<file path="src/rtl/alu_pipe_if.sv">
// Handshake and operand/result bundle between operand fetch, alu_pipe and writeback.
interface alu_pipe_if #(
    parameter int unsigned WIDTH = 32
);
    logic             in_valid;
    logic             in_ready;
    logic [WIDTH-1:0] op_a;
    logic [WIDTH-1:0] op_b;
    logic [5:0]       op_code;
    logic             out_valid;
    logic             out_ready;
    logic [WIDTH-1:0] out_result;
    logic [3:0]       out_flags;
    logic             out_illegal;

    modport master (
        output in_valid, op_a, op_b, op_code, out_ready,
        input  in_ready, out_valid, out_result, out_flags, out_illegal
    );

    modport slave (
        input  in_valid, op_a, op_b, op_code, out_ready,
        output in_ready, out_valid, out_result, out_flags, out_illegal
    );
endinterface

</file>
<file path="src/rtl/alu_pipe.sv">
// Registered ALU with valid/ready handshake, {Z,N,C,V} flags, variable shifts and an
// iterative shift-add multiplier (one step per cycle, WIDTH steps).
module alu_pipe #(
    parameter int unsigned WIDTH  = 32,
    parameter bit          MUL_EN = 1'b1
) (
    input logic       clk,
    input logic       rst_n,
    alu_pipe_if.slave bus
);
    localparam int unsigned SHW = $clog2(WIDTH);
    localparam logic [SHW-1:0] LastCnt = SHW'(WIDTH - 1);

    typedef enum logic [0:0] {StIdle, StMul} state_e;

    state_e           r_state, w_state_next;
    logic [WIDTH-1:0] r_mcand, r_mplier, r_acc;
    logic [SHW-1:0]   r_cnt;
    logic             r_out_valid, r_out_illegal;
    logic [WIDTH-1:0] r_out_result;
    logic [3:0]       r_out_flags;

    logic [SHW-1:0]   w_sh;
    logic [WIDTH-1:0] w_add_b;
    logic             w_add_cin;
    logic [WIDTH:0]   w_sum;
    logic             w_add_v;
    logic [WIDTH:0]   w_shl, w_shr, w_sra;
    logic [WIDTH-1:0] w_res;
    logic             w_c, w_v, w_ill, w_is_mul;
    logic [3:0]       w_flags;
    logic             w_out_free, w_in_ready, w_accept, w_mul_last, w_mul_done;
    logic [WIDTH-1:0] w_mul_sum;

    assign w_sh = bus.op_b[SHW-1:0];

    // One adder serves the whole add/sub group; subtraction is A + ~B + carry-in, so the
    // carry out is directly the "no borrow" flag.
    assign w_sum   = {1'b0, bus.op_a} + {1'b0, w_add_b} + {{WIDTH{1'b0}}, w_add_cin};
    assign w_add_v = (bus.op_a[WIDTH-1] == w_add_b[WIDTH-1]) &&
                     (w_sum[WIDTH-1] != bus.op_a[WIDTH-1]);

    // Extra bit on each shifter catches the last bit shifted out (0 when sh==0).
    assign w_shl = {1'b0, bus.op_a} << w_sh;
    assign w_shr = {bus.op_a, 1'b0} >> w_sh;
    assign w_sra = $signed({bus.op_a, 1'b0}) >>> w_sh;

    // Select the second adder operand and carry-in for the add/sub opcodes.
    always_comb begin
        w_add_b   = bus.op_b;
        w_add_cin = 1'b0;
        case (bus.op_code)
            6'b000010: w_add_cin = 1'b1;
            6'b000011: w_add_b   = WIDTH'(1);
            6'b000100: begin w_add_b = ~bus.op_b;        w_add_cin = 1'b1; end
            6'b000101: w_add_b   = ~bus.op_b;
            6'b000110: begin w_add_b = ~(WIDTH'(1));     w_add_cin = 1'b1; end
            default:   ;
        endcase
    end

    // Decode the single-cycle result, carry/overflow and illegal/MUL classification.
    always_comb begin
        w_res    = '0;
        w_c      = 1'b0;
        w_v      = 1'b0;
        w_ill    = 1'b0;
        w_is_mul = 1'b0;
        case (bus.op_code)
            6'b000000, 6'b000010, 6'b000011,
            6'b000100, 6'b000101, 6'b000110: begin
                w_res = w_sum[WIDTH-1:0];
                w_c   = w_sum[WIDTH];
                w_v   = w_add_v;
            end
            6'b001001: w_res = bus.op_b;
            6'b001101, 6'b011100: begin
                w_res = {bus.op_a[WIDTH-2:0], 1'b0};
                w_c   = bus.op_a[WIDTH-1];
            end
            6'b001110: begin
                w_res = {bus.op_a[WIDTH-1], bus.op_a[WIDTH-1:1]};
                w_c   = bus.op_a[0];
            end
            6'b001111: w_res = '0;
            6'b010000: w_res = '1;
            6'b010001: w_res = bus.op_a;
            6'b010010: w_res = ~bus.op_a;
            6'b010011: w_res = bus.op_a & bus.op_b;
            6'b010100: w_res = ~bus.op_a & bus.op_b;
            6'b010101: w_res = ~(bus.op_a & bus.op_b);
            6'b010110: w_res = bus.op_a | bus.op_b;
            6'b010111: w_res = ~bus.op_a | bus.op_b;
            6'b011000: w_res = ~(bus.op_a | bus.op_b);
            6'b011001: w_res = bus.op_a ^ bus.op_b;
            6'b011010: w_res = ~bus.op_a ^ bus.op_b;
            6'b011011: w_res = ~(bus.op_a ^ bus.op_b);
            6'b011101: begin
                w_res = {1'b0, bus.op_a[WIDTH-1:1]};
                w_c   = bus.op_a[0];
            end
            6'b011110: begin
                w_res = w_shl[WIDTH-1:0];
                w_c   = w_shl[WIDTH];
            end
            6'b011111: begin
                w_res = w_shr[WIDTH:1];
                w_c   = w_shr[0];
            end
            6'b100001: begin
                w_res = w_sra[WIDTH:1];
                w_c   = w_sra[0];
            end
            6'b100000: begin
                if (MUL_EN) w_is_mul = 1'b1;
                else        w_ill    = 1'b1;
            end
            default:   w_ill = 1'b1;
        endcase
    end

    assign w_flags    = {(w_res == '0), w_res[WIDTH-1], w_c, w_v};
    assign w_out_free = !r_out_valid || bus.out_ready;
    assign w_in_ready = (r_state == StIdle) && w_out_free;
    assign w_accept   = bus.in_valid && w_in_ready;
    assign w_mul_last = (r_state == StMul) && (r_cnt == LastCnt);
    // The final step only completes once the output register can take the product.
    assign w_mul_done = w_mul_last && w_out_free;
    assign w_mul_sum  = r_acc + (r_mplier[0] ? r_mcand : '0);

    // FSM state register.
    always_ff @(posedge clk or negedge rst_n) begin
        if (!rst_n) r_state <= StIdle;
        else        r_state <= w_state_next;
    end

    // FSM next state: enter MUL on an accepted multiply, leave once the product is stored.
    always_comb begin
        w_state_next = r_state;
        case (r_state)
            StIdle:  if (w_accept && w_is_mul) w_state_next = StMul;
            StMul:   if (w_mul_done)           w_state_next = StIdle;
            default: w_state_next = StIdle;
        endcase
    end

    // Multiplier datapath: latch operands at accept, then one shift-add step per cycle.
    always_ff @(posedge clk or negedge rst_n) begin
        if (!rst_n) begin
            r_mcand  <= '0;
            r_mplier <= '0;
            r_acc    <= '0;
            r_cnt    <= '0;
        end else if (w_accept && w_is_mul) begin
            r_mcand  <= bus.op_a;
            r_mplier <= bus.op_b;
            r_acc    <= '0;
            r_cnt    <= '0;
        end else if ((r_state == StMul) && !w_mul_last) begin
            r_acc    <= w_mul_sum;
            r_mcand  <= r_mcand << 1;
            r_mplier <= r_mplier >> 1;
            r_cnt    <= r_cnt + 1'b1;
        end
    end

    // Output register: load a single-cycle result or the finished product, else drain.
    always_ff @(posedge clk or negedge rst_n) begin
        if (!rst_n) begin
            r_out_valid   <= 1'b0;
            r_out_result  <= '0;
            r_out_flags   <= '0;
            r_out_illegal <= 1'b0;
        end else if (w_accept && !w_is_mul) begin
            r_out_valid   <= 1'b1;
            r_out_result  <= w_res;
            r_out_flags   <= w_flags;
            r_out_illegal <= w_ill;
        end else if (w_mul_done) begin
            r_out_valid   <= 1'b1;
            r_out_result  <= w_mul_sum;
            r_out_flags   <= {(w_mul_sum == '0), w_mul_sum[WIDTH-1], 2'b00};
            r_out_illegal <= 1'b0;
        end else if (bus.out_ready) begin
            r_out_valid   <= 1'b0;
        end
    end

    assign bus.in_ready    = w_in_ready;
    assign bus.out_valid   = r_out_valid;
    assign bus.out_result  = r_out_result;
    assign bus.out_flags   = r_out_flags;
    assign bus.out_illegal = r_out_illegal;
endmodule

</file>
<file path="src/flat_wrapper.sv">
// flat-port wrapper written by rule: the top's interface ports become plain ports
module alu_pipe_flat 
#(
    parameter int unsigned WIDTH  = 32,
    parameter bit          MUL_EN = 1'b1
)
  (clk, rst_n, bus_in_valid, bus_op_a, bus_op_b, bus_op_code, bus_out_ready, bus_in_ready, bus_out_valid, bus_out_result, bus_out_flags, bus_out_illegal);
  alu_pipe_if #(.WIDTH(WIDTH)) bus_i ();
  input logic clk;
  input logic rst_n;
  input wire logic [$bits(bus_i.in_valid)-1:0] bus_in_valid;
  input wire logic [$bits(bus_i.op_a)-1:0] bus_op_a;
  input wire logic [$bits(bus_i.op_b)-1:0] bus_op_b;
  input wire logic [$bits(bus_i.op_code)-1:0] bus_op_code;
  input wire logic [$bits(bus_i.out_ready)-1:0] bus_out_ready;
  output wire logic [$bits(bus_i.in_ready)-1:0] bus_in_ready;
  output wire logic [$bits(bus_i.out_valid)-1:0] bus_out_valid;
  output wire logic [$bits(bus_i.out_result)-1:0] bus_out_result;
  output wire logic [$bits(bus_i.out_flags)-1:0] bus_out_flags;
  output wire logic [$bits(bus_i.out_illegal)-1:0] bus_out_illegal;
  assign bus_i.in_valid = bus_in_valid;
  assign bus_i.op_a = bus_op_a;
  assign bus_i.op_b = bus_op_b;
  assign bus_i.op_code = bus_op_code;
  assign bus_i.out_ready = bus_out_ready;
  assign bus_in_ready = bus_i.in_ready;
  assign bus_out_valid = bus_i.out_valid;
  assign bus_out_result = bus_i.out_result;
  assign bus_out_flags = bus_i.out_flags;
  assign bus_out_illegal = bus_i.out_illegal;
  alu_pipe #(.WIDTH(WIDTH), .MUL_EN(MUL_EN)) u_core (.clk(clk), .rst_n(rst_n), .bus(bus_i));
endmodule
</file>
<file path="config.mk">
export PLATFORM = asap7
export DESIGN_NAME = alu_pipe_flat
export DESIGN_NICKNAME = d
export VERILOG_FILES = /design/src/rtl/alu_pipe_if.sv /design/src/rtl/alu_pipe.sv /design/src/flat_wrapper.sv
export SDC_FILE = /design/constraint.sdc
export NUM_CORES = 1
export LEC_CHECK = 0
export ABC_CLOCK_PERIOD_IN_PS = 1240
export BUFFER_PORTS_ARGS = -buffer_cell BUFx4_ASAP7_75t_R
export CORE_MARGIN = 1
export CORE_UTILIZATION = 45
export CORNER = TC
export DETAILED_ROUTE_END_ITERATION = 16
export PLACE_DENSITY_LB_ADDON = 0.05
export SLEW_MARGIN = 20
export SYNTH_ARGS = -nofsm -noshare
export SYNTH_HDL_FRONTEND = slang
export SYNTH_SLANG_ARGS = --single-unit
</file>
<file path="constraint.sdc">
# times in ps, capacitances in fF
create_clock -name clk -period 1240 [get_ports clk]
set_clock_uncertainty 5 [all_clocks]
set_input_delay 372 -clock clk [delete_from_list [all_inputs] [get_ports clk]]
set_output_delay 372 -clock clk [all_outputs]
set_load 5 [all_outputs]
</file>
# Word-level counts from Yosys, hierarchy flattened
# Cells that the tools add are included.
[op_classes]
eq_ne = 30
n_mux = 28
shifts = 3
n_addsub = 4
bitwise_logic = 12
n_reduce_logical = 24
[ops]
columns = ["cell", "count"]
rows = [
  ["32-bit one-hot mux with 20 select lines", 1],
  ["32-bit two-way mux", 9],
  ["32-bit inverter", 5],
  ["6-bit by 5-bit equality test with 1-bit output, second input constant", 16],
  ["32-bit one-hot mux with 3 select lines", 1],
  ["32-bit AND", 2],
  ["32-bit logical NOT", 2],
  ["32-bit bitwise OR", 2],
  ["32-bit bitwise XOR", 2],
  ["32-bit by 32-bit adder with 33-bit output", 1],
  ["33-bit by 1-bit adder with 33-bit output", 1],
  ["32-bit by 5-bit left shift with 33-bit output", 1],
  ["33-bit by 5-bit right shift with 33-bit output", 1],
  ["33-bit by 5-bit >>> shifter with 33-bit output", 1],
  ["32-bit adder", 1],
  ["28-bit OR reduction", 1],
  ["6-bit by 4-bit equality test with 1-bit output, second input constant", 4],
  ["6-bit by 3-bit equality test with 1-bit output, second input constant", 3],
  ["6-bit by 2-bit equality test with 1-bit output, second input constant", 2],
  ["6-bit equality test, second input constant", 2],
  ["1-bit two-way mux", 11],
  ["5-bit two-way mux", 2],
  ["1-bit logical AND", 8],
  ["4-bit two-way mux", 2],
  ["other kinds (15)", 20],
]
[word_totals]
out_inout_bits = 39
reg_bits = 140
wordCells = 110
in_bits = 74

# Depth between registers and ports, before layout
# Gate-level depths: netlist of run 1.
[logic_depth]
ltp_word = 9
ltp_mapped = 22
ltp_nobuf = 18

# Worst setup path after synthesis of run 1
# No wires, ideal clock.
[synth_timing]
path_type = "input to register"
from = "input port bus_op_b[0]"
to = "register u_core.r_out_flags[3], in the netlist u_core.bus.out_flags[3]"
n_path_buf = 4
stages = 20
t_arrival_ps = 976.8
setup_slack_ps = 236.7
cell_sequence = "BUFx2 > BUFx2 > BUFx2 > BUFx2 > OA211x2 > INVx1 > FAx1 > INVx1 > FAx1 > OR2x2 > AND5x1 > AND5x1 > OA221x2 > AND4x1 > AND4x1 > AND4x1 > AND5x1 > AND5x1 > AND2x2 > AO32x1"
[synth_via]
elab_chain_len = 7
word_cells_on_any_way = 19
classes_between = "add/sub (2); shift (3); mux (3); bitwise (10); reduce/logical (1)"
[synth_lines]
columns = ["element", "line", "rtl"]
rows = [
  ["from (decl)", "flat_wrapper.sv:13", "input wire logic [$bits(bus_i.op_b)-1:0] bus_op_b;"],
  ["32-bit inverter", "alu_pipe.sv:55, alu_pipe.sv:56", ""],
  ["32-bit one-hot mux with 3 select lines", "alu_pipe.sv:52", "case (bus.op_code)"],
  ["32-bit by 32-bit adder with 33-bit output", "alu_pipe.sv:39", "assign w_sum = {1'b0, bus.op_a} + {1'b0, w_add_b} + {{WIDTH{1'b0}}, w_add_cin};"],
  ["33-bit by 1-bit adder with 33-bit output", "alu_pipe.sv:39", ""],
  ["32-bit one-hot mux with 20 select lines *", "alu_pipe.sv:69", "case (bus.op_code)"],
  ["32-bit logical NOT *", "alu_pipe.sv:122", "assign w_flags = {(w_res == '0), w_res[WIDTH-1], w_c, w_v};"],
  ["4-bit two-way mux *", "alu_pipe.sv:174", "end else if (w_accept && !w_is_mul) begin"],
  ["to (signal assigned)", "alu_pipe.sv:177", "r_out_flags <= w_flags;"],
  ["to (signal assigned)", "alu_pipe.sv:182", "r_out_flags <= {(w_mul_sum == '0), w_mul_sum[WIDTH-1], 2'b00};"],
  ["to (decl)", "alu_pipe.sv:21", "logic [3:0] r_out_flags;"],
]
# Mark *: on every way between the ends. The rest lies on a longest branch, timed or not.
# A chain may end at the register's enable or synchronous reset.

# Final worst setup path of run 1
[layout_timing]
from = "input port bus_op_code[5]"
to = "register u_core.r_out_flags[3], in the netlist u_core.bus.out_flags[3]"
[layout_via]
elab_chain_len = 8
word_cells_on_any_way = 42
classes_between = "add/sub (2); eq/ne (26); mux (5); reduce/logical (9)"
[layout_lines]
columns = ["element", "line", "rtl"]
rows = [
  ["from (decl)", "flat_wrapper.sv:14", "input wire logic [$bits(bus_i.op_code)-1:0] bus_op_code;"],
  ["6-bit by 3-bit equality test with 1-bit output", "alu_pipe.sv:52, alu_pipe.sv:69", ""],
  ["2-bit OR reduction (no source line)", "-", ""],
  ["32-bit one-hot mux with 3 select lines", "alu_pipe.sv:52", ""],
  ["32-bit by 32-bit adder with 33-bit output", "alu_pipe.sv:39", ""],
  ["33-bit by 1-bit adder with 33-bit output", "alu_pipe.sv:39", ""],
  ["32-bit one-hot mux with 20 select lines", "alu_pipe.sv:69", ""],
  ["32-bit logical NOT", "alu_pipe.sv:122", ""],
  ["4-bit two-way mux", "alu_pipe.sv:174", ""],
]
# Several ways; a longest one is shown, not always the timed one.

==> flow_summary_export.csv, run 1 <==
group,metric,value,unit
sta,fin_crit_sh,82.6,%
global_route,grt-ovfl-total,0,
worst_setup_path,startpoint_type,"input port",
logic_synthesis,synthFlopType,"DFFASRHQNx1",
cells_and_area,fillers,3903,
drt,drc,0,
worst_setup_path,required,1292,ps
floorplan,coreArea,703,µm²
drt,ant_nets,0,
logic_synthesis,synthArstFlopShare,100,%
logic_synthesis,synth-simple-area-share,26.2,%
logic_synthesis,synth_compound_gate_area_share,40.1,%
sta,hold_viol,0,
logic_synthesis,ys_seq_area_share,16.6,%
worst_setup_path,crit_arrival,1076,ps
clock_network,numClockSinks,139,
power_and_ir_drop,power_density,3190,nW/µm²
worst_setup_path,endpoint_kind,"flop",
clock_network,clk_pin_slew,13,ps
sta,setup_slack,216,ps
clock_network,post_cts_resized,0,
floorplan,num_rows,98,
worst_setup_path,worstPathMaxFanout,23,
hold_path,hold_class,"flop to flop",
sta,max_freq,976,MHz
sta,fin_crit,1024,ps
sta,rsz0062_at_grt,"no",
cells_and_area,finalCoreUtilization,47.6,%
logic_synthesis,netlist_instances,2772,
drt,drt_iter0_drc,1079,
logic_synthesis,synth_xor_area_share,5.80,%
sta,setup_tns,0,ps
logic_synthesis,synth_comb_area_leader,"compound AO/OA/AOI/OAI gates",
logic_synthesis,syn_area,318,µm²
flow_run,maxCapViolCount,0,
sta,final-max-slew-violation-count,0,
cells_and_area,area_delta_synth_final,5.18,%
logic_synthesis,synth_fa_ha_area_share,2.05,%
cells_and_area,drive_gt1_share,35.0,%
clock_network,ctsHoldBuffers,0,
global_route,grt_pass1_wl,16600,µm
global_route,grt_max_degree,138,
clock_network,htree_levels,4,
clock_network,cts_tree,"done",
floorplan,pin_count,113,
drt,via_per_inst,10.0,
clock_network,postCtsSetupBuffers,0,
cells_and_area,nets,2883,
floorplan,dieHeight,28.6,µm
clock_network,cts_buffers,17,
global_route,grt_use_total,16.8,%
place,hpwl,8940,µm
drt,firstDrtPassIters,5,
clock_network,clockBufferDepth,2,
place,io_buffers,112,
floorplan,dieArea,818,µm²
drt,drt-total-wl,12100,µm
floorplan,start_util,45.3,%
floorplan,die_w,28.6,µm
power_and_ir_drop,ir_drop,0.00175,V
worst_setup_path,crit_type,"input port to flop",
power_and_ir_drop,fin_total_pwr,1.07,mW
cells_and_area,antenna_cells,0,
logic_synthesis,ys_ff_latch,139,
sta,tightest_slew,254,ps
place,gp_congestion,0.728,
clock_network,ctsRootBufferMaster,"BUFx8",
status,outcome,"finished, final reports clean",
place,placed_cell_area,326,µm²
clock_network,clock_latency,89,ps
global_route,grt_pass1_vias,25100,
logic_synthesis,yosysWarnings,1,
logic_synthesis,syn_area_per_cell,0.115,µm²
drt,wire_per_inst,3.94,µm
logic_synthesis,yosysUniqueCellTypes,47,
drt,vias,30700,
sta,finalSetupViolations,0,
cells_and_area,stdcell_area,335,µm²
power_and_ir_drop,p_leak,264,nW
sta,slew_headroom,20.7,%
place,dp_slack,155,ps
through the flow:
stage	instances	hold WS, ps
after floorplan	2910	50.1
after global placement	3029	52.4
after detailed placement	3029	53.9
after CTS	3061	53.5
after global routing	3065	54.7
final	3065	54.4
critical path: stages:
cell and delay, ps:
BUFx4 36, OR3x2 74, OR3x1 54, OA211x2 39, INVx1 13, FAx1 27
INVx1 27, FAx1 53, OR2x2 28, AND5x1 42, AND5x1 43, OA221x2 28
AND4x1 32, AND4x1 37, AND4x1 33, AND5x1 41, AND5x1 42, AND2x2 20
AO32x1 23
area by class of cell:
type | instances | area, µm² | share of cell area [%]
multi-input combinational | 2148 | 236 | 70.5
tie | 139 | 6.08 | 1.82
tap | 246 | 7.17 | 2.14
sequential | 139 | 52.7 | 15.7
clock buffer | 19 | 5.69 | 1.70
clock inverter | 13 | 2.29 | 0.684
inverter | 216 | 9.46 | 2.83
timing repair buffer | 145 | 15.4 | 4.59
where the power goes:
part	total (mW)	internal, mW	switching [mW]
Combinational	0.609	0.285	0.324
Sequential	0.278	0.201	0.0772
Clock	0.179	0.105	0.0745
Total	1.07	0.590	0.476
Yosys cell counts (97+ instances only):
cell type / instances / area share [%]
NOR2x1: 129 / 3.5
AND2x2: 127 / 3.5
AO221x1: 97 / 4.4
AO21x1: 271 / 7.4
NAND2x1: 132 / 3.6
OR3x1: 147 / 4.0
OA211x2: 192 / 7.0
INVx1: 216 / 3.0
AND3x1: 98 / 2.7
OA21x2: 170 / 5.5
DFFASRHQNx1: 139 / 17
BUFx2: 255 / 5.8
path summary, 6_finish.rpt:
kind                                           from                  endpoint  slack (ps)  depth (start not counted)
min reg2reg                u_core.bus.out_result[0]  u_core.bus.out_result[0]          54                          1
max in group asynchronous                     rst_n       u_core.r_mplier[14]         747                          2
min                        u_core.bus.out_result[0]  u_core.bus.out_result[0]          54                          1
max reg2reg                      u_core.r_mplier[0]   u_core.bus.out_flags[3]         511                         15
max                                  bus_op_code[5]   u_core.bus.out_flags[3]         216                         19
min in group asynchronous                     rst_n         u_core.r_mcand[8]         303                          1
metal layers:
| layer | wire, µm | vias to the layer above | share of wire [%] | track usage [%] |
|---|---|---|---|---|
| M6 | 9 | 14 | 0.075 | 0.0300 |
| M5 | 630 | 24 | 5.2 | 5.40 |
| M3 | 5570 | 3106 | 46 | 32.8 |
| M7 | 68 | - | 0.56 | 0.841 |
| M2 | 3960 | 16800 | 33 | 37.5 |
| M1 | - | 10200 | - | - |
| M4 | 1820 | 461 | 15 | 6.37 |
logic make-up after synthesis:
logic type / count (synthesis)
DFF: 139
adders and majority gates: 48
xor gates and xnor gates: 115
and+or+nand+nor: 902
buffers and inverters: 484
other: 1
AOI/OAI and AO/OA: 1083
flip-flops by register name (all words and copies together) (netlist names):
signal,flops
u_core.r_cnt,5
u_core.r_acc,32
u_core.r_mcand,32
u_core.bus.out_flags,4
u_core.r_mplier,32
u_core.bus.out_valid,1
u_core.bus.out_result,31
u_core.bus.out_illegal,1
u_core.r_state,1
placed cells by master (no fill, tap or decap), types with 22 or more instances in the layout:
| cell type | count |
|---|---|
| MAJx2 | 45 |
| OA22x2 | 33 |
| OR2x2 | 79 |
| AND2x2 | 127 |
| AO221x1 | 97 |
| AOI21x1 | 42 |
| OR4x1 | 50 |
| AND4x1 | 66 |
| OA211x2 | 192 |
| NAND2x1 | 132 |
| BUFx3 | 25 |
| XNOR2x2 | 94 |
| NOR2x1 | 129 |
| AO21x1 | 270 |
| BUFx4 | 112 |
| AOI211x1 | 22 |
| TIEHIx1 | 139 |
| AND5x1 | 38 |
| OAI21x1 | 94 |
| OA21x2 | 170 |
| INVx1 | 215 |
| AO32x1 | 59 |
| AND3x1 | 98 |
| OR3x1 | 147 |
| DFFASRHQNx1 | 139 |
Power figures use the tool's default switching activity.
==> run 2: changes to the inputs <==
--- a/config.mk
+++ b/config.mk
@@ -5,7 +5,7 @@
 export SDC_FILE = /design/constraint.sdc
 export NUM_CORES = 1
 export LEC_CHECK = 0
-export ABC_CLOCK_PERIOD_IN_PS = 1240
+export ABC_CLOCK_PERIOD_IN_PS = 860
 export BUFFER_PORTS_ARGS = -buffer_cell BUFx4_ASAP7_75t_R
 export CORE_MARGIN = 1
 export CORE_UTILIZATION = 45
==> constraint.sdc (replaced) <==
# times in ps, capacitances in fF
create_clock -name clk -period 860 [get_ports clk]
set_clock_uncertainty 5 [all_clocks]
set_input_delay 258 -clock clk [delete_from_list [all_inputs] [get_ports clk]]
set_output_delay 258 -clock clk [all_outputs]
set_load 5 [all_outputs]
==> flow_summary_export.csv, run 2 (synthesized netlist as in run 1, its figures left out) <==
group,metric,value,unit
drt,firstDrtPassIters,5,
drt,vias,30900,
global_route,grt_pass1_vias,25900,
drt,drc,0,
cells_and_area,drive_gt1_share,37.5,%
power_and_ir_drop,ir_drop,0.00270,V
worst_setup_path,startpoint_type,"input port",
clock_network,htree_levels,4,
worst_setup_path,cp_slowest_cell,"FAx1",
sta,slew_headroom,34.6,%
sta,fin_crit_sh,94.9,%
clock_network,clock_latency,89,ps
cells_and_area,antenna_cells,0,
cells_and_area,fillers,3888,
hold_path,hold_class,"flop to flop",
clock_network,clk_pin_slew,14,ps
cells_and_area,seqCellArea,52.7,µm²
floorplan,die_w,28.6,µm
clock_network,post_cts_resized,0,
clock_network,postCtsSetupBuffers,0,
power_and_ir_drop,fin_total_pwr,1.54,mW
cells_and_area,final_common_cell,"AO21x1",
worst_setup_path,required,913,ps
sta,hold_viol,0,
cells_and_area,area_delta_synth_final,8.10,%
worst_setup_path,reg2reg_from,"u_core.r_mplier[0]",
sta,fin_crit,816,ps
worst_setup_path,path_cells,"BUFx4, OR4x1, AO21x1, OA211x2, INVx2, FAx1, INVx1, FAx1, OR2x2, AND5x1, AND5x1, OA221x2, AND4x1, AND4x1, AND4x1, AND5x1, AND5x1, AND2x2, AO32x1",
floorplan,num_rows,98,
floorplan,coreArea,703,µm²
worst_setup_path,cpMostUsedCell,"AND5x1",
hold_path,hold_end,"u_core.bus.out_result[0]",
sta,setup_tns,0,ps
drt,drt_iter0_drc,1165,
cells_and_area,final_cells,3177,
worst_setup_path,worstPathMaxFanout,4,
cells_and_area,final_cell_mix,"270 x AO21x1, 214 x INVx1, 192 x OA211x2",
drt,via_per_inst,9.72,
clock_network,ctsRootBufferMaster,"BUFx8",
place,place_inst,3145,
drt,wire_per_inst,3.82,µm
worst_setup_path,ff2ff_path_depth,16,
place,io_buffers,112,
hold_path,min-delay-start,"u_core.bus.out_result[0]",
sta,finalSetupViolations,0,
clock_network,numClockSinks,139,
drt,wl_m3,5670,µm
place,hpwl,9260,µm
place,gp_congestion,0.712,
floorplan,pin_count,113,
global_route,grt-ovfl-total,0,
drt,m2_length,4010,µm
hold_path,hold_depth,1,
global_route,grt_use_total,17.1,%
sta,tightest_slew,209,ps
drt,m4_length,1750,µm
drt,drt-total-wl,12200,µm
place,dp_slack,-24.2,ps
cells_and_area,top_regs,"u_core.r_acc (32), u_core.r_mcand (32), u_core.r_mplier (32)",
global_route,grt_pass1_wl,16900,µm
cells_and_area,nets,2995,
power_and_ir_drop,p_leak,281,nW
floorplan,dieArea,818,µm²
sta,rsz0062_at_grt,"no",
clock_network,cts_buffers,17,
worst_setup_path,reg2reg_slack,173,ps
worst_setup_path,crit_type,"input port to flop",
clock_network,cts_tree,"done",
drt,ant_nets,0,
clock_network,ctsHoldBuffers,0,
global_route,grt_max_degree,93,
sta,setup_slack,43.6,ps
status,outcome,"finished, final reports clean",
cells_and_area,finalCoreUtilization,49.0,%
worst_setup_path,slowest_delay,56,ps
floorplan,start_util,45.3,%
clock_network,clockBufferDepth,2,
floorplan,dieHeight,28.6,µm
worst_setup_path,crit_arrival,870,ps
power_and_ir_drop,power_density,4470,nW/µm²
worst_setup_path,r2r_end,"u_core.bus.out_flags[3]",
sta,final-max-slew-violation-count,0,
worst_setup_path,endpoint_kind,"flop",
flow_run,maxCapViolCount,0,
sta,max_freq,1220,MHz
cells_and_area,multi_input_area,236,µm²
[run 2: cell type report]
class                           instances  share of cell area (%)
Multi-Input combinational cell       2148                    68.6
Sequential cell                       139                    15.3
Timing Repair Buffer                  257                    7.41
Inverter                              216                    2.75
Tap cell                              246                    2.08
Tie cell                              139                    1.77
Clock buffer                           21                    1.69
Clock inverter                         11                   0.364
[run 2: critical path, delay by kind of cell]
kind,cells,cell delay (ps)
and+or+nand+nor,10,353
AOI/OAI and AO/OA,4,112
adders and majority gates,2,79
buffers and inverters,3,65
[run 2: layer usage]
| metal | GRT usage, % | vias up | share of wire, % |
|---|---|---|---|
| M3 | 33.5 | 3023 | 47 |
| M7 | 0.719 | - | 0.49 |
| M4 | 5.88 | 373 | 14 |
| M6 | 0.0375 | 12 | 0.025 |
| M5 | 6.10 | 14 | 5.4 |
| M2 | 37.9 | 17000 | 33 |
| M1 | - | 10500 | - |
[run 2: how the worst max path moves through the flow]
stage | startpoint | slack, ps | to | cells after the start
final | bus_op_code[3] | 44 | u_core.bus.out_flags[3] | 19
after global routing | bus_op_code[3] | 41 | u_core.bus.out_flags[3] | 19
after CTS | bus_op_code[3] | 57 | u_core.bus.out_flags[3] | 19
after detailed placement | bus_op_code[3] | -24 | u_core.bus.out_flags[3] | 19
after global placement | bus_op_code[3] | -26 | u_core.bus.out_flags[3] | 19
after floorplan | bus_op_code[2] | 1 | u_core.bus.out_flags[3] | 20
[run 2: metrics by stage]
| step | cell area, µm² | hold WS [ps] |
|---|---|---|
| after detailed placement | 337 | 59.4 |
| after global routing | 344 | 61.0 |
| final | 344 | 58.1 |
| after CTS | 344 | 59.0 |
| after floorplan | 325 | 50.1 |
| after global placement | 337 | 58.0 |
[run 2: power breakdown]
part | total (mW) | switching, mW | internal (mW)
Clock | 0.247 | 0.0974 | 0.150
Sequential | 0.400 | 0.111 | 0.289
Combinational | 0.889 | 0.468 | 0.421
Total | 1.54 | 0.676 | 0.860
==> run 3: changes to the inputs <==
--- a/config.mk
+++ b/config.mk
@@ -5,13 +5,12 @@
 export SDC_FILE = /design/constraint.sdc
 export NUM_CORES = 1
 export LEC_CHECK = 0
-export ABC_CLOCK_PERIOD_IN_PS = 860
+export ABC_CLOCK_PERIOD_IN_PS = 780
 export BUFFER_PORTS_ARGS = -buffer_cell BUFx4_ASAP7_75t_R
 export CORE_MARGIN = 1
 export CORE_UTILIZATION = 45
 export CORNER = TC
 export DETAILED_ROUTE_END_ITERATION = 16
-export PLACE_DENSITY_LB_ADDON = 0.05
 export SLEW_MARGIN = 20
 export SYNTH_ARGS = -nofsm -noshare
 export SYNTH_HDL_FRONTEND = slang
==> constraint.sdc (replaced) <==
# times in ps, capacitances in fF
create_clock -name clk -period 780 [get_ports clk]
set_clock_uncertainty 5 [all_clocks]
set_input_delay 234 -clock clk [delete_from_list [all_inputs] [get_ports clk]]
set_output_delay 234 -clock clk [all_outputs]
set_load 5 [all_outputs]
==> flow_summary_export.csv, run 3 (synthesized netlist as in run 1, its figures left out) <==
group,metric,value,unit
drt,firstDrtPassIters,7,
place,dp_slack,-69.5,ps
worst_setup_path,path_cells,"BUFx4, BUFx3, INVx1, BUFx3, XNOR2x2, NAND2x1, AO21x1, FAx1, OR2x2, AND5x1, AND5x1, OA221x2, AND4x1, AND4x1, AND4x1, AND5x1, AND5x1, AND2x2, AO32x1",
global_route,grt_max_degree,92,
clock_network,clockBufferDepth,2,
power_and_ir_drop,p_switching,0.734,mW
clock_network,htree_levels,4,
drt,vias,31300,
floorplan,pin_count,113,
cells_and_area,drive_gt1_share,40.6,%
sta,hold_viol,0,
global_route,gr-usage-m4,6.28,%
cells_and_area,final_cells,3331,
place,hpwl,9110,µm
power_and_ir_drop,ir_drop,0.00336,V
worst_setup_path,crit_type,"input port to flop",
drt,drt_iter0_drc,1222,
clock_network,cts_tree,"done",
clock_network,cts_buffers,17,
global_route,grt_pass1_wl,16600,µm
place,gp_congestion,0.735,
power_and_ir_drop,p_int,0.983,mW
global_route,grt_use_total,16.6,%
global_route,grt-ovfl-total,0,
clock_network,ctsRootBufferMaster,"BUFx8",
power_and_ir_drop,swShare,42.7,%
drt,ant_nets,0,
sta,max_freq,1300,MHz
hold_path,hold_class,"flop to flop",
floorplan,coreArea,703,µm²
floorplan,num_rows,98,
drt,wire_per_inst,3.52,µm
power_and_ir_drop,p_leak,304,nW
floorplan,start_util,45.3,%
worst_setup_path,endpoint_kind,"flop",
worst_setup_path,slowest_delay,50,ps
cells_and_area,final_cell_mix,"270 x AO21x1, 270 x BUFx3, 214 x INVx1",
place,io_buffers,112,
worst_setup_path,cpMostUsedCell,"AND5x1",
sta,fin_crit_sh,98.6,%
cells_and_area,area_delta_synth_final,12.5,%
cells_and_area,fillers,3844,
sta,slew_headroom,35.3,%
cells_and_area,finalCoreUtilization,51.0,%
cells_and_area,top_regs,"u_core.r_acc (32), u_core.r_mcand (32), u_core.r_mplier (32)",
drt,drt-total-wl,11700,µm
global_route,gr-usage-m3,32.0,%
floorplan,die_w,28.6,µm
power_and_ir_drop,combinationalPowerShare,58.3,%
drt,drc,0,
worst_setup_path,cp_slowest_cell,"FAx1",
clock_network,numClockSinks,139,
worst_setup_path,required,835,ps
cells_and_area,nets,3152,
floorplan,dieArea,818,µm²
sta,rsz0062_at_grt,"no",
sta,fin_crit,769,ps
place,place_inst,3301,
power_and_ir_drop,clkPwrFrac,15.9,%
sta,finalSetupViolations,0,
worst_setup_path,worstPathMaxFanout,22,
global_route,busiest_layer,"M2",
global_route,grtUsagem2,35.5,%
clock_network,clock_latency,93,ps
status,outcome,"finished, final reports clean",
sta,tightest_slew,207,ps
cells_and_area,antenna_cells,0,
sta,final-max-slew-violation-count,0,
sta,setup_slack,10.8,ps
power_and_ir_drop,pwr-share-seq,25.7,%
cells_and_area,stdcell_area,358,µm²
clock_network,clk_pin_slew,14,ps
sta,hold_ws,58.5,ps
worst_setup_path,crit_arrival,825,ps
clock_network,post_cts_resized,0,
worst_setup_path,startpoint_type,"input port",
flow_run,maxCapViolCount,0,
drt,via_per_inst,9.38,
global_route,grt_pass1_vias,26500,
floorplan,dieHeight,28.6,µm
place,placed_cell_area,351,µm²
power_and_ir_drop,power_density,4790,nW/µm²
==> run 3: changes by cell type in the layout (fill, tap and decap cells not counted), sizes merged <==
cell	delta
BUF	+161
INV	-6
CKINVDC	-1
==> run 3: path summary, 6_finish.rpt <==
| path | start | depth (start not counted) | to | slack [ps] |
|---|---|---|---|---|
| setup / recovery | bus_op_code[2] | 19 | u_core.bus.out_flags[3] | 11 |
| hold / removal | u_core.r_mplier[11] | 2 | u_core.r_mplier[10] | 58 |
| setup reg to reg | u_core.r_mcand[0] | 15 | u_core.bus.out_flags[3] | 147 |
| hold reg to reg | u_core.r_mplier[11] | 2 | u_core.r_mplier[10] | 58 |
| max in group asynchronous | rst_n | 2 | u_core.r_mplier[5] | 449 |
| min in group asynchronous | rst_n | 1 | u_core.r_mcand[8] | 168 |
==> run 3: metrics by stage <==
step                      TNS (ps)  power (mW)
after floorplan              -43.0        1.25
after global placement       -68.4        1.42
after detailed placement     -76.4        1.44
after CTS                        0        1.71
after global routing             0        1.77
final                            0        1.72
==> run 3: what timing repair did <==
action / CTS / global route
setup buffers: 0 / 1
endpoints found under the setup margin: 0 / 1
endpoints found under the hold margin: 0 / 0
hold buffers: 0 / 0
==> run 3: power groups by stage <==
stage          combinational [mW]  clock [mW]  sequential (mW)
6_report                     1.00       0.274            0.442
5_1_grt                      1.04       0.284            0.450
4_1_cts                     0.994       0.276            0.441
3_5_place_dp                0.992           0            0.444
3_3_place_gp                0.983           0            0.442
2_1_floorplan               0.855           0            0.393
==> run 3: area by class of cell <==
type                       instances  area, µm²  area share (%)
clock buffer                      25       6.59            1.84
clock inverter                     4      0.350          0.0977
inverter                         216       9.48            2.65
multi-input combinational       2148        236            65.9
sequential                       139       52.7            14.7
tap                              246       7.17            2.00
tie                              139       6.08            1.70
timing repair buffer             414       39.8            11.1
==> run 3: critical path: cells and delay by family <==
kind                     cells  cell delay [ps]
AND/OR/NAND/NOR             10              316
buffers and inverters        4               95
AO/OA/AOI/OAI                3               77
adder cells (fa/ha/maj)      1               50
XOR/XNOR                     1               48
==> run 3: per-layer routing <==
layer | routed length (µm) | vias up
M7 | 27 | -
M6 | 18 | 8
M5 | 815 | 20
M4 | 1850 | 440
M3 | 5420 | 3098
M2 | 3590 | 16900
M1 | - | 10800
